**src/rtl/ifetch_arb_pkg.sv**
```systemverilog
// Shared definitions for the instruction-fetch arbiter: requester IDs,
// tracker entry layout and the default starvation limit.
package ifetch_arb_pkg;

    typedef enum logic {
        ReqF = 1'b0,
        ReqA = 1'b1
    } req_id_e;

    localparam int unsigned STARVE_LIMIT_DEFAULT = 8;

    typedef struct packed {
        req_id_e id;
        logic    discard;
    } trk_entry_t;

endpackage

```
**src/rtl/ifetch_arb_if.sv**
```systemverilog
// Requester and instruction-memory bus seen by the fetch arbiter.
interface ifetch_arb_if #(
    parameter int unsigned ADDR_WIDTH  = 32,
    parameter int unsigned INSTR_WIDTH = 32
);
    logic                   f_req;
    logic [ADDR_WIDTH-1:0]  f_addr;
    logic                   f_flush;
    logic                   f_gnt;
    logic                   f_rvalid;
    logic [INSTR_WIDTH-1:0] f_rdata;
    logic                   a_req;
    logic [ADDR_WIDTH-1:0]  a_addr;
    logic                   a_gnt;
    logic                   a_rvalid;
    logic [INSTR_WIDTH-1:0] a_rdata;
    logic                   mem_req;
    logic [ADDR_WIDTH-1:0]  mem_addr;
    logic                   mem_gnt;
    logic                   mem_rvalid;
    logic [INSTR_WIDTH-1:0] mem_rdata;
    logic                   resp_err;

    modport slave (
        input  f_req, f_addr, f_flush, a_req, a_addr, mem_gnt, mem_rvalid, mem_rdata,
        output f_gnt, f_rvalid, f_rdata, a_gnt, a_rvalid, a_rdata, mem_req, mem_addr,
        resp_err
    );

    modport master (
        output f_req, f_addr, f_flush, a_req, a_addr, mem_gnt, mem_rvalid, mem_rdata,
        input  f_gnt, f_rvalid, f_rdata, a_gnt, a_rvalid, a_rdata, mem_req, mem_addr,
        resp_err
    );
endinterface

```
**src/rtl/ifetch_arb_trk.sv**
```systemverilog
// Two-entry in-order tracker of outstanding memory requests; a fetch flush marks
// every live fetch entry (including the one popping this cycle) as discard.
module ifetch_arb_trk
    import ifetch_arb_pkg::*;
(
    input  logic       clk,
    input  logic       rst,
    input  logic       push,
    input  req_id_e    push_id,
    input  logic       pop_req,
    input  logic       flush,
    output logic       full,
    output logic       empty,
    output logic       pop,
    output trk_entry_t head
);

    trk_entry_t [1:0] ent_q, ent_d;
    logic [1:0]       cnt_q, cnt_d;

    assign empty = (cnt_q == 2'd0);
    assign full  = (cnt_q == 2'd2);
    assign pop   = pop_req && !empty;

    always_comb begin
        head = ent_q[0];
        if (flush && ent_q[0].id == ReqF) head.discard = 1'b1;
    end

    always_comb begin
        ent_d = ent_q;
        cnt_d = cnt_q;
        if (flush) begin
            if (cnt_q >= 2'd1 && ent_q[0].id == ReqF) ent_d[0].discard = 1'b1;
            if (cnt_q == 2'd2 && ent_q[1].id == ReqF) ent_d[1].discard = 1'b1;
        end
        if (pop) begin
            ent_d[0] = ent_d[1];
            ent_d[1] = '0;
            cnt_d    = cnt_q - 2'd1;
        end
        // Push lands behind whatever survives the pop, so the older entry always leaves first.
        if (push && !full) begin
            if (cnt_d == 2'd0) ent_d[0] = '{id: push_id, discard: 1'b0};
            else               ent_d[1] = '{id: push_id, discard: 1'b0};
            cnt_d = cnt_d + 2'd1;
        end
    end

    always_ff @(posedge clk or posedge rst) begin
        if (rst) begin
            ent_q <= '0;
            cnt_q <= 2'd0;
        end else begin
            ent_q <= ent_d;
            cnt_q <= cnt_d;
        end
    end

endmodule

```
**src/rtl/ifetch_arb.sv**
```systemverilog
// Arbitrates instruction fetch and aux requests onto one memory port, with a
// starvation guard for aux and in-order response routing via the tracker.
module ifetch_arb
    import ifetch_arb_pkg::*;
#(
    parameter int unsigned ADDR_WIDTH   = 32,
    parameter int unsigned INSTR_WIDTH  = 32,
    parameter int unsigned STARVE_LIMIT = STARVE_LIMIT_DEFAULT
) (
    input  logic         cpu_clk,
    input  logic         cpu_rst,
    ifetch_arb_if.slave  bus
);

    localparam logic [3:0] LIMIT = 4'(STARVE_LIMIT);

    logic                   f_req_e, sel_aux, accept;
    logic                   trk_full, trk_empty, trk_pop;
    trk_entry_t             trk_head;
    logic [3:0]             starve_q, starve_d;
    logic                   resp_err_q;
    logic [ADDR_WIDTH-1:0]  sel_addr;
    logic [INSTR_WIDTH-1:0] rdata;

    assign f_req_e  = bus.f_req && !bus.f_flush;
    assign sel_aux  = bus.a_req && (!f_req_e || starve_q == LIMIT);
    assign sel_addr = sel_aux ? bus.a_addr : bus.f_addr;

    // Reset gating keeps the memory port quiet while the tracker is held empty.
    assign bus.mem_req  = (f_req_e || bus.a_req) && !trk_full && !cpu_rst;
    assign bus.mem_addr = sel_addr;
    assign accept       = bus.mem_req && bus.mem_gnt;
    assign bus.f_gnt    = accept && !sel_aux;
    assign bus.a_gnt    = accept && sel_aux;

    ifetch_arb_trk u_trk (
        .clk     (cpu_clk),
        .rst     (cpu_rst),
        .push    (accept),
        .push_id (sel_aux ? ReqA : ReqF),
        .pop_req (bus.mem_rvalid),
        .flush   (bus.f_flush),
        .full    (trk_full),
        .empty   (trk_empty),
        .pop     (trk_pop),
        .head    (trk_head)
    );

    assign rdata        = bus.mem_rdata;
    assign bus.f_rdata  = rdata;
    assign bus.a_rdata  = rdata;
    assign bus.f_rvalid = trk_pop && trk_head.id == ReqF && !trk_head.discard;
    assign bus.a_rvalid = trk_pop && trk_head.id == ReqA;
    assign bus.resp_err = resp_err_q;

    always_comb begin
        starve_d = starve_q;
        if (!bus.a_req || bus.a_gnt) begin
            starve_d = 4'd0;
        end else if (bus.f_gnt && starve_q != LIMIT) begin
            starve_d = starve_q + 4'd1;
        end
    end

    always_ff @(posedge cpu_clk or posedge cpu_rst) begin
        if (cpu_rst) begin
            starve_q   <= 4'd0;
            resp_err_q <= 1'b0;
        end else begin
            starve_q <= starve_d;
            if (bus.mem_rvalid && trk_empty) resp_err_q <= 1'b1;
        end
    end

endmodule

```
**src/flat_wrapper.sv**
```systemverilog
// flat-port wrapper written by rule: the top's interface ports become plain ports
module ifetch_arb_flat import ifetch_arb_pkg::*;
#(
    parameter int unsigned ADDR_WIDTH   = 32,
    parameter int unsigned INSTR_WIDTH  = 32,
    parameter int unsigned STARVE_LIMIT = STARVE_LIMIT_DEFAULT
)
  (cpu_clk, cpu_rst, bus_f_req, bus_f_addr, bus_f_flush, bus_a_req, bus_a_addr, bus_mem_gnt, bus_mem_rvalid, bus_mem_rdata, bus_f_gnt, bus_f_rvalid, bus_f_rdata, bus_a_gnt, bus_a_rvalid, bus_a_rdata, bus_mem_req, bus_mem_addr, bus_resp_err);
  ifetch_arb_if #(.ADDR_WIDTH(ADDR_WIDTH), .INSTR_WIDTH(INSTR_WIDTH)) bus_i ();
  input  logic cpu_clk;
  input  logic cpu_rst;
  input wire logic [$bits(bus_i.f_req)-1:0] bus_f_req;
  input wire logic [$bits(bus_i.f_addr)-1:0] bus_f_addr;
  input wire logic [$bits(bus_i.f_flush)-1:0] bus_f_flush;
  input wire logic [$bits(bus_i.a_req)-1:0] bus_a_req;
  input wire logic [$bits(bus_i.a_addr)-1:0] bus_a_addr;
  input wire logic [$bits(bus_i.mem_gnt)-1:0] bus_mem_gnt;
  input wire logic [$bits(bus_i.mem_rvalid)-1:0] bus_mem_rvalid;
  input wire logic [$bits(bus_i.mem_rdata)-1:0] bus_mem_rdata;
  output wire logic [$bits(bus_i.f_gnt)-1:0] bus_f_gnt;
  output wire logic [$bits(bus_i.f_rvalid)-1:0] bus_f_rvalid;
  output wire logic [$bits(bus_i.f_rdata)-1:0] bus_f_rdata;
  output wire logic [$bits(bus_i.a_gnt)-1:0] bus_a_gnt;
  output wire logic [$bits(bus_i.a_rvalid)-1:0] bus_a_rvalid;
  output wire logic [$bits(bus_i.a_rdata)-1:0] bus_a_rdata;
  output wire logic [$bits(bus_i.mem_req)-1:0] bus_mem_req;
  output wire logic [$bits(bus_i.mem_addr)-1:0] bus_mem_addr;
  output wire logic [$bits(bus_i.resp_err)-1:0] bus_resp_err;
  assign bus_i.f_req = bus_f_req;
  assign bus_i.f_addr = bus_f_addr;
  assign bus_i.f_flush = bus_f_flush;
  assign bus_i.a_req = bus_a_req;
  assign bus_i.a_addr = bus_a_addr;
  assign bus_i.mem_gnt = bus_mem_gnt;
  assign bus_i.mem_rvalid = bus_mem_rvalid;
  assign bus_i.mem_rdata = bus_mem_rdata;
  assign bus_f_gnt = bus_i.f_gnt;
  assign bus_f_rvalid = bus_i.f_rvalid;
  assign bus_f_rdata = bus_i.f_rdata;
  assign bus_a_gnt = bus_i.a_gnt;
  assign bus_a_rvalid = bus_i.a_rvalid;
  assign bus_a_rdata = bus_i.a_rdata;
  assign bus_mem_req = bus_i.mem_req;
  assign bus_mem_addr = bus_i.mem_addr;
  assign bus_resp_err = bus_i.resp_err;
  ifetch_arb #(.ADDR_WIDTH(ADDR_WIDTH), .INSTR_WIDTH(INSTR_WIDTH), .STARVE_LIMIT(STARVE_LIMIT)) u_core (.cpu_clk(cpu_clk), .cpu_rst(cpu_rst), .bus(bus_i));
endmodule
```
**config.mk**
```make
export PLATFORM = ihp-sg13g2
export DESIGN_NAME = ifetch_arb_flat
export DESIGN_NICKNAME = d
export VERILOG_FILES = /design/src/rtl/ifetch_arb_pkg.sv /design/src/rtl/ifetch_arb_if.sv /design/src/rtl/ifetch_arb_trk.sv /design/src/rtl/ifetch_arb.sv /design/src/flat_wrapper.sv
export SDC_FILE = /design/constraint.sdc
export NUM_CORES = 1
export LEC_CHECK = 0
export BUFFER_PORTS_ARGS = -buffer_cell sg13g2_buf_4
export CAP_MARGIN = 40
export CORE_MARGIN = 20
export CORE_UTILIZATION = 34
export DETAILED_ROUTE_END_ITERATION = 10
export PLACE_DENSITY_LB_ADDON = 0.25
export SYNTH_ARGS = -nofsm -noshare
export SYNTH_HDL_FRONTEND = slang
export SYNTH_SLANG_ARGS = --single-unit
```
**constraint.sdc**
```tcl
create_clock -name cpu_clk -period 1.07 [get_ports cpu_clk]
set_input_delay 0.1605 -clock cpu_clk [delete_from_list [all_inputs] [get_ports cpu_clk]]
set_output_delay 0.1605 -clock cpu_clk [all_outputs]
set_load 0.01 [all_outputs]
```
Word level (Yosys, flattened, before mapping)
Index checks and enable logic that the tools add are counted.

Input bits: 103. Logic and storage cells: 62. Output and inout bits: 102. Register bits after elaboration: 11.

Eq/ne operators: 3. Reduce and logical (&&, ||, !) cells: 31. Muxes and demuxes: 15. Add/subtract/negate cells: 3. $lt $le $gt $ge: 1. Bitwise gates (word level): 2.

Operators with widths (count): $mux 32 (1); $logic_and 1x1->1 (17); $mux 4 (4); $logic_not 1->1 (8); $mux 2 (4); $mux 1 (6); $add 4x1->4 const B (1); $eq 4x4->1 const B (1); $logic_not 2->1 (2); $ne 4x4->1 const B (1); $logic_or 1x1->1 (3); $add 2x1->2 const B (1); $eq 2x2->1 const B (1); $ge 2x1->1 const B (1); $not 1->1 (2); $reduce_bool 2->1 (1); $sub 2x1->2 const B (1).

Depth between registers and ports, before layout
Gate-level depths: netlist of the first run.

Depth after elaboration: 10. Depth in mapped cells: 6. Depth with buffers taken out: 4.

Cells and area by module
Synthesis of the first run repeated with hierarchy kept, for this count alone.

Cells, all modules: 196. Area, all modules: 2565.6 um^2.

Modules (own cells, without submodules): ifetch_arb (cells each 151, seq. area each 244.9 um^2, times used 1, area each 1874.3 um^2); ifetch_arb_trk (cells each 45, seq. area each 293.9 um^2, times used 1, area each 691.3 um^2).

Least setup slack after synthesis of the first run
OpenSTA, ideal clock, no wires.

Kind: register to output. Start point: register u_core.starve_q[3]. End point: output port bus_mem_addr[0]. Required time: 910 ps. Path buffers: 2. Path slack: 49 ps. Data arrival time: 860 ps. Stages on the path, launching flop included: 7. Path through: dfrbpq_1 > nor2b_1 > a21oi_2 > nor2_1 > buf_4 > buf_8 > mux2_1.

Cells in the longest elaborated chain, start to end: 4.

RTL lines: start: declaration (RTL line ifetch_arb.sv:20) `logic [3:0] starve_q, starve_d;`; start signal: assignment (RTL line ifetch_arb.sv:70) `starve_q <= starve_d;`; $eq 4x4->1 (RTL line ifetch_arb.sv:26) `assign sel_aux = bus.a_req && (!f_req_e || starve_q == LIMIT);`; $logic_or 1x1->1 (RTL line ifetch_arb.sv:26); $logic_and 1x1->1 (RTL line ifetch_arb.sv:26); $mux 32 (RTL line ifetch_arb.sv:27) `assign sel_addr = sel_aux ? bus.a_addr : bus.f_addr;`; end: declaration (RTL line flat_wrapper.sv:27) `output wire logic [$bits(bus_i.mem_addr)-1:0] bus_mem_addr;`.

Every way passes these cells.

Worst setup path after layout of the first run
Start point: register u_core.starve_q[3]. End point: output port bus_mem_addr[21].

Same word-level chain as after synthesis.

==> results of run 1 <==
-- power breakdown --
group / internal, W / switching [W] / total (W)
registers: 0.000662 / 0.0000445 / 0.000707
logic: 0.000447 / 0.000239 / 0.000686
clock network: 0.000106 / 0.0000990 / 0.000205
total: 0.00121 / 0.000383 / 0.00160
-- sequential cells by signal, summed over array words and instances, names as in the netlist --
| signal | count |
|---|---|
| u_core.u_trk.cnt_q | 2 |
| u_core.u_trk.ent_q | 3 |
| u_core.bus.resp_err | 1 |
| u_core.starve_q | 4 |
| u_core.u_trk.head | 1 |
-- worst max-delay path by stage --
stage / startpoint / to / slack [ps] / cells past startpoint
2_1_floorplan: u_core.starve_q[3]$_DFFE_PP0P_ / bus_mem_addr[0] / 50 / 6
3_3_place_gp: bus_f_flush / bus_a_gnt / -40 / 7
3_5_place_dp: u_core.starve_q[3]$_DFFE_PP0P_ / bus_a_gnt / -60 / 7
4_1_cts: u_core.starve_q[3]$_DFFE_PP0P_ / bus_mem_addr[4] / -170 / 7
5_1_grt: u_core.starve_q[3]$_DFFE_PP0P_ / bus_mem_addr[6] / -190 / 7
6_report: u_core.starve_q[3]$_DFFE_PP0P_ / bus_mem_addr[21] / -140 / 7
-- logic make-up (layout without fill, tap and decap cells) --
group	after synthesis	in the layout	synth area share, %
xor gates and xnor gates	1	1	0.607
and+or+nand+nor	42	42	15.2
AOI/OAI and AO/OA	18	18	8.27
buffers and inverters	79	158	27.6
DFF	11	11	22.6
muxes	34	34	25.8
-- per-layer routing --
metal	up-vias	track usage (%)	routed length [µm]
Metal1	724	-	-
Metal5	-	0	0
Metal2	613	20.3	5100
Metal4	0	0.365	327
Metal3	37	8.16	2510
-- per-stage QoR --
stage / instance area [µm²] / hold slack, ps / setup TNS, ps / std cells / utilization, %
floorplan: 2390 / 261 / 0 / 185 / -
global placement: 3610 / 275 / -336 / 247 / 54.5
detailed placement: 3610 / 279 / -1340 / 247 / 54.5
CTS: 3730 / 193 / -5310 / 254 / 56.2
global route: 3880 / 191 / -6160 / 264 / 58.5
finish: 3880 / 197 / -4200 / 264 / 58.5
-- cell type report --
type                    instances  share of cell area [%]
clock buffers                   3                    1.12
clock inverters                 1                   0.140
inverters                       9                    1.50
multi-input cells              95                    31.5
flip-flops and latches         11                    13.9
repair buffers                145                    51.8
-- placed cells by master, fill, tap and decap left out --
cell type    n
a21o_1       3
a21oi_1      6
a21oi_2      1
a221oi_1     3
a22oi_1      1
and2_1       2
buf_1       22
buf_2        6
buf_4      109
buf_8       11
dfrbpq_1    10
dfrbpq_2     1
inv_1        7
inv_2        2
inv_4        1
mux2_1      34
nand2_1     10
nand2_2      1
nand2b_1     3
nand2b_2     1
nand3_1      4
nand3b_1     1
nand4_1      2
nor2_1       4
nor2_2       3
nor2b_1      5
nor2b_2      1
nor3_1       3
nor4_2       1
o21ai_1      4
or2_1        1
xnor2_1      1
-- critical path, delay by kind of cell, from the launching register on --
| family | cells | cell delay [ps] |
|---|---|---|
| buffers and inverters | 3 | 260 |
| DFF | 1 | 180 |
| and+or+nand+nor | 2 | 180 |
| muxes | 1 | 160 |
| AOI/OAI and AO/OA | 1 | 70 |
-- repair_timing --
action | CTS | global route
setup buffers | 3 | 11
setup endpoints to repair | 35 | 44
pin swaps | 3 | 5
resized for setup | 8 | 16
==> results.cfg, run 1 <==
[pwr]
power_w = 0.00160
peakVddDrop_uv = 3670
powerDensity_nw_per_um2 = 412
p_leak_nw = 213

[placement]
dp_hpwl_mm = 6.92
pre_cts_slack_ps = -63.0
port_buffers = 108
place.gp.congestion = 0.523

[global_routing]
antenna_found_initial = 0
grt_start_max_net_pins = 9
grt_pass1_wl_mm = 11.1
grt_overflow = 0
grt.total_usage_pct = 6.79
grt_pass1_vias = 1448

[sta]
slew_violations = 0
min_period_ps = 1210
finalSetupViolCount = 34
relSlewSlack_pct = 93.3
worst_slack_ps = -136
finalCritPeriodShare_pct = 113
tightest_slew_ps = 168
rsz0062_at_grt = yes
finalHoldViolCount = 0
max_freq_ghz = 0.829
finClkSkew_ps = 3.05
drv_fanout = 0

[worst_setup_path]
r2r-start = u_core.u_trk.cnt_q[0]$_DFF_PP0_
crit_slowest_cell = dfrbpq_1
cp.arrival_ps = 1050
cp-start-kind = register
worstRegToRegCells = 7
rrSetupSlack_ps = 60
end_kind = output pin
critPathRequiredTime_ps = 910
timing.rr.end = u_core.u_trk.cnt_q[1]$_DFF_PP0_
path_cells = nor2b_2 -> a21oi_2 -> nor2_2 -> buf_2 -> buf_8 -> mux2_1 -> buf_4
crit_type = reg -> out
worstPathMaxFanout = 8
max_stage_delay_ps = 180

[logic_synthesis]
synth_area_um2 = 2390
synthTopCellsByCount = buf_1 (64), mux2_1 (34), dfrbpq_1 (11), nand2_1 (11), inv_1 (9)
synth_fp_nets = 288
synth_flop_cell = dfrbpq_1
yosysTopAreaCellShare_pct = 25.8
synth_seq_cells = 11
synth_top_cell_by_area = mux2_1
synthTopCellsByArea = mux2_1 (26%), dfrbpq_1 (23%), buf_1 (19%)
syn_area_per_cell_um2 = 12.9
syn_inst = 185
synthMostInstantiatedCell = buf_1
ys_warn_count = 1
ys_seq_area_share_pct = 22.6
synth_cell_types = 26

[final_layout]
drive_gt1_share_pct = 52.3
n_fill_cell = 361
nNetsFinal = 368
antennaDiodeCount = 0
multiInputGateArea_um2 = 1220
seq_area_um2 = 541
area_delta_synth_final_pct = 62.4

[run_status]
violations = setup timing
status = complete, but fails checks

[flow_run]
cap_viol_max_count = 0

[drt]
first_iter_violations = 94
dr.pass1.iters = 4
wl_mm = 7.94
drc_errors = 0
postRouteAntennaNets = 0
vias_per_cell = 5.20
post_drt_wl_per_cell_um = 30.1
vias = 1374

[floorplan]
die_x_um = 124
core_area_um2 = 6630
initial_core_util_pct = 36.0
ios = 205
tapCellCount = 0
rows = 21
fp.dieArea_um2 = 15300
die_y_um = 124

[cts]
cts_inserted_buffers = 3
clk_pin_slew_worst_paths_ps = 50
cts_tree = built
insertion_delay_ps = 170
cts-root-buf = buf_4
cts_hold_buffers = 0
clkSinkCount = 11
cts_max_level = 1
cts_buffer_depth = 2

[min_path]
min_from = bus_mem_rvalid
hold_class = in -> reg
hold_depth = 2
whs_endpoint = u_core.bus.resp_err$_DFFE_PP0P_
Power figures use the tool's default switching activity.
==> run 2, diff against run 1 <==
Settings changed: REMOVE_ABC_BUFFERS from default to 1.
==> run 2 against run 1 <==
Compared with the run above: critical path depth did not move; non-clock buffer count fell by 2; first-iteration DRC count fell by 15%; routed wire length rose by 26%; register-to-register slack barely moved; critical path type unchanged; clock skew fell by 2.2 ps; the flow still finishes with violations (setup timing); sequential share of layout area fell by 0.081 points; largest power group unchanged.
==> results.cfg, run 2 (same netlist as run 1, synthesis figures left out) <==
[final_layout]
final_area_um2 = 3930
finalNonFillerCells = 262
largest_register = u_core.starve_q
mostFrequentLayoutCells = buf_4 (109), mux2_1 (34), buf_1 (23), nand2_1 (10)
antennaDiodeCount = 0
largest_registers = u_core.starve_q (4), u_core.u_trk.ent_q (3), u_core.u_trk.cnt_q (2)
largest_reg_flops = 4
layout_commonest_cell = buf_4
drive_gt1_share_pct = 52.3
nNetsFinal = 366
area_delta_synth_final_pct = 64.5

[sta]
rsz0062_at_grt = yes
tightest_slew_ps = 214
finClkSkew_ps = 0.816
finalSetupViolCount = 34
finalHoldViolCount = 0
slew_violations = 0
drv_fanout = 0
min_period_ps = 1230
tns_ps = -4820
finalCritPeriodShare_pct = 115
relSlewSlack_pct = 91.5
worst_slack_ps = -156
max_freq_ghz = 0.816

[cts]
cts_hold_buffers = 0
cts_max_level = 1
cts_tree = built
cts_buffer_depth = 2
cts_inserted_buffers = 3
insertion_delay_ps = 170
cts-root-buf = buf_4
clkSinkCount = 11
clk_pin_slew_worst_paths_ps = 40

[worst_setup_path]
cp-start-kind = register
path_cells = nor2b_2 -> a21oi_2 -> nor2_2 -> buf_8 -> buf_16 -> mux2_1 -> buf_4
critPathRequiredTime_ps = 910
crit_type = reg -> out
max_stage_delay_ps = 190
rrSetupSlack_ps = 70
crit_family = buffers and inverters
crit_slowest_cell = dfrbpq_2
cp.arrival_ps = 1070
crit_buf_inv = 3
worstPathMaxFanout = 8
end_kind = output pin

[placement]
dp_hpwl_mm = 8.68
port_buffers = 108
place.gp.congestion = 0.649
place_inst = 247
pre_cts_slack_ps = -48.1
placed_area_um2 = 3610

[pwr]
p_clk_share_pct = 12.3
powerDensity_nw_per_um2 = 409
p_sw_w = 0.000383
peakVddDrop_uv = 11700
power_w = 0.00161
seq_power_share_pct = 44.4
p_sw_share_pct = 23.8
p_leak_nw = 208
combPwrFrac_pct = 43.3
intPower_w = 0.00123

[global_routing]
grt_pass1_wl_mm = 13.1
grt_pass1_vias = 1497
grt_overflow = 0
grt.total_usage_pct = 8.27
grt_start_max_net_pins = 9
antenna_found_initial = 0

[run_status]
status = complete, but fails checks
violations = setup timing

[floorplan]
initial_core_util_pct = 36.0
fp.dieArea_um2 = 15300
core_area_um2 = 6630
die_x_um = 124
ios = 205
tapCellCount = 0
rows = 21
die_y_um = 124

[min_path]
hold_class = in -> reg

[drt]
wl_mm = 9.99
dr.pass1.iters = 4
postRouteAntennaNets = 0
vias_per_cell = 5.79
post_drt_wl_per_cell_um = 38.1
vias = 1516
drc_errors = 0
first_iter_violations = 80

[flow_run]
cap_viol_max_count = 0
==> run 2: final timing paths <==
path                                                  from                         endpoint  depth (start not counted)
setup / recovery            u_core.starve_q[3]$_DFFE_PP0P_                 bus_mem_addr[20]                          7
hold / removal                              bus_mem_rvalid  u_core.bus.resp_err$_DFFE_PP0P_                          2
setup reg to reg           u_core.u_trk.cnt_q[0]$_DFF_PP0_  u_core.u_trk.ent_q[3]$_DFF_PP0_                          6
hold reg to reg            u_core.bus.resp_err$_DFFE_PP0P_  u_core.bus.resp_err$_DFFE_PP0P_                          1
max in group asynchronous                          cpu_rst  u_core.u_trk.ent_q[2]$_DFF_PP0_                          3
min in group asynchronous                          cpu_rst  u_core.u_trk.cnt_q[1]$_DFF_PP0_                          2
==> run 2: area by class of cell <==
class,instances,area [µm²]
Sequential cell,11,544
Timing Repair Buffer,143,2060
Fill cell,371,2700
Multi-Input combinational cell,95,1220
Clock inverter,1,5.44
Clock buffer,3,43.5
Inverter,9,58.1
==> run 2: routing by layer <==
layer   routed length [µm]  part of all wire (%)  global-route usage (%)
Metal5                 819                   8.2                    2.69
Metal4                 147                   1.5                       0
Metal3                6030                    60                    18.0
Metal2                3000                    30                    10.9
==> run 2: power by group through the flow <==
stage / logic (W) / registers [W] / clock network [W]
finish: 0.000697 / 0.000714 / 0.000197
global route: 0.000741 / 0.000721 / 0.000219
CTS: 0.000662 / 0.000709 / 0.000201
detailed placement: 0.000619 / 0.000710 / 0
global placement: 0.000614 / 0.000708 / 0
floorplan: 0.000266 / 0.000696 / 0
==> run 2: per-stage QoR <==
step | utilization (%) | hold slack, ps
floorplan | - | 261
global placement | 54.4 | 278
detailed placement | 54.4 | 281
CTS | 57.8 | 197
global route | 59.3 | 201
finish | 59.3 | 200
==> run 2: repair_timing <==
| item | in CTS | in global routing |
|---|---|---|
| gates resized for setup | 14 | 13 |
| setup buffers | 7 | 5 |
| pin swaps | 3 | 4 |
| endpoints found under the setup margin | 36 | 43 |
==> run 3, diff against run 2 <==
Settings changed: BUFFER_PORTS_ARGS -buffer_cell sg13g2_buf_4 to -buffer_cell sg13g2_buf_1.
==> run 3 against run 2 <==
Compared with the run above: the run still ends with setup timing unresolved; flip-flop and latch count unchanged; critical path depth unchanged; register-to-register slack improved by 30 ps; sequential share of layout area increased by 3.5 points; total power decreased by 11%; setup slack got worse by 12 ps; combinational power decreased by 25%; non-clock buffer count decreased by 1; routed wire length decreased by 8.8%; largest cell class unchanged; highest routed layer unchanged.
==> results.cfg, run 3 (same netlist as run 1, synthesis figures left out) <==
[final_layout]
antennaDiodeCount = 0
layout_commonest_cell = buf_1
multiInputGateArea_um2 = 1220
largest_reg_flops = 4
area_delta_synth_final_pct = 30.1
n_fill_cell = 408
largest_register = u_core.starve_q
seq_area_um2 = 541
nNetsFinal = 365
mostFrequentLayoutCells = buf_1 (96), buf_2 (38), mux2_1 (34), nand2_1 (10), dfrbpq_1 (10)
drive_gt1_share_pct = 22.2
largest_registers = u_core.starve_q (4), u_core.u_trk.ent_q (3), u_core.u_trk.cnt_q (2)

[floorplan]
core_area_um2 = 6630
ios = 205
rows = 21
tapCellCount = 0
die_x_um = 124
initial_core_util_pct = 36.0
die_y_um = 124
fp.dieArea_um2 = 15300

[sta]
whs_ps = 273
finalCritPeriodShare_pct = 116
tns_ps = -5160
min_period_ps = 1240
finalSetupViolCount = 34
max_freq_ghz = 0.807
finalHoldViolCount = 0
rsz0062_at_grt = yes
tightest_slew_ps = 214
finClkSkew_ps = 0.272
relSlewSlack_pct = 91.5
slew_violations = 0
worst_slack_ps = -168
drv_fanout = 0

[min_path]
hold_class = in -> reg
min_from = bus_mem_rvalid
whs_endpoint = u_core.u_trk.cnt_q[0]$_DFF_PP0_
hold_depth = 3

[pwr]
powerDensity_nw_per_um2 = 458
p_clk_share_pct = 14.1
seq_power_share_pct = 49.2
intPower_w = 0.00107
p_sw_w = 0.000358
combPwrFrac_pct = 36.7
power_w = 0.00142
p_sw_share_pct = 25.1
p_leak_nw = 240
peakVddDrop_uv = 5640

[placement]
port_buffers = 108
dp_hpwl_mm = 7.70
place.gp.congestion = 0.640

[worst_setup_path]
cp.arrival_ps = 1080
worstPathMaxFanout = 8
worstRegToRegCells = 7
end_kind = output pin
r2r-start = u_core.u_trk.cnt_q[0]$_DFF_PP0_
timing.rr.end = u_core.starve_q[1]$_DFFE_PP0P_
rrSetupSlack_ps = 100
cp-start-kind = register
critPathRequiredTime_ps = 910
crit_type = reg -> out

[flow_run]
cap_viol_max_count = 0

[global_routing]
grt.total_usage_pct = 7.51
antenna_found_initial = 0
grt_pass1_vias = 1615
grt_start_max_net_pins = 9
grt_overflow = 0
grt_pass1_wl_mm = 12.1

[run_status]
violations = setup timing
status = complete, but fails checks

[drt]
dr.pass1.iters = 4
vias = 1546
wl_mm = 9.11
first_iter_violations = 54
vias_per_cell = 5.92
postRouteAntennaNets = 0
drc_errors = 0
post_drt_wl_per_cell_um = 34.9

[cts]
cts_tree = built
insertion_delay_ps = 170
cts_inserted_buffers = 3
cts_hold_buffers = 0
cts_max_level = 1
clkSinkCount = 11
cts-root-buf = buf_4
cts_buffer_depth = 2
clk_pin_slew_worst_paths_ps = 40
[run 3: cell type report]
type                            instances  area share, %
Timing Repair Buffer                  142           40.3
Sequential cell                        11           17.4
Inverter                                9           1.63
Clock buffer                            3           1.40
Multi-Input combinational cell         95           39.1
Clock inverter                          1          0.175
[run 3: worst max-delay path by stage]
| stage | depth (start not counted) | from | end | slack (ps) |
|---|---|---|---|---|
| after floorplan | 4 | u_core.starve_q[3]$_DFFE_PP0P_ | bus_mem_addr[0] | -890 |
| after global placement | 7 | bus_f_flush | bus_f_gnt | -50 |
| after detailed placement | 7 | u_core.starve_q[3]$_DFFE_PP0P_ | bus_mem_addr[11] | -40 |
| after CTS | 7 | u_core.starve_q[3]$_DFFE_PP0P_ | bus_mem_addr[9] | -160 |
| after global routing | 7 | u_core.starve_q[3]$_DFFE_PP0P_ | bus_mem_addr[12] | -240 |
| final | 7 | u_core.starve_q[3]$_DFFE_PP0P_ | bus_mem_addr[11] | -170 |
[run 3: timing repair]
item	CTS	global route
gates resized for setup	39	8
pin swaps	2	4
endpoints found under the setup margin	36	41
setup buffers	13	1
[run 3: metal layers]
| metal | share of wire, % | GRT usage, % | wire [µm] |
|---|---|---|---|
| Metal2 | 29 | 9.76 | 2670 |
| Metal3 | 59 | 15.7 | 5330 |
| Metal4 | 1.8 | 0 | 166 |
| Metal5 | 10 | 3.24 | 939 |
[run 3: per-stage QoR]
step	cell area [µm²]	util, %	setup WS, ps	cells
2_1_floorplan	1780	-	-893	115
3_3_place_gp	2860	43.2	-46.6	248
3_5_place_dp	2860	43.2	-44.3	248
4_1_cts	3090	46.6	-158	265
5_1_grt	3110	46.9	-235	261
6_report	3110	46.9	-168	261
[run 3: power groups by stage]
stage / logic, W / clock network, W / registers (W)
after floorplan: 0.000266 / 0 / 0.000696
after global placement: 0.000467 / 0 / 0.000703
after detailed placement: 0.000465 / 0 / 0.000706
after CTS: 0.000509 / 0.000203 / 0.000702
after global routing: 0.000564 / 0.000222 / 0.000709
final: 0.000523 / 0.000201 / 0.000701
[run 3: worst max-delay path: stages, from the launching register on]
cell and delay [ps]:
dfrbpq_2 190, nor2b_2 100, a21oi_2 70, nor2_2 100, buf_8 120, buf_8 90
mux2_1 150, buf_2 90
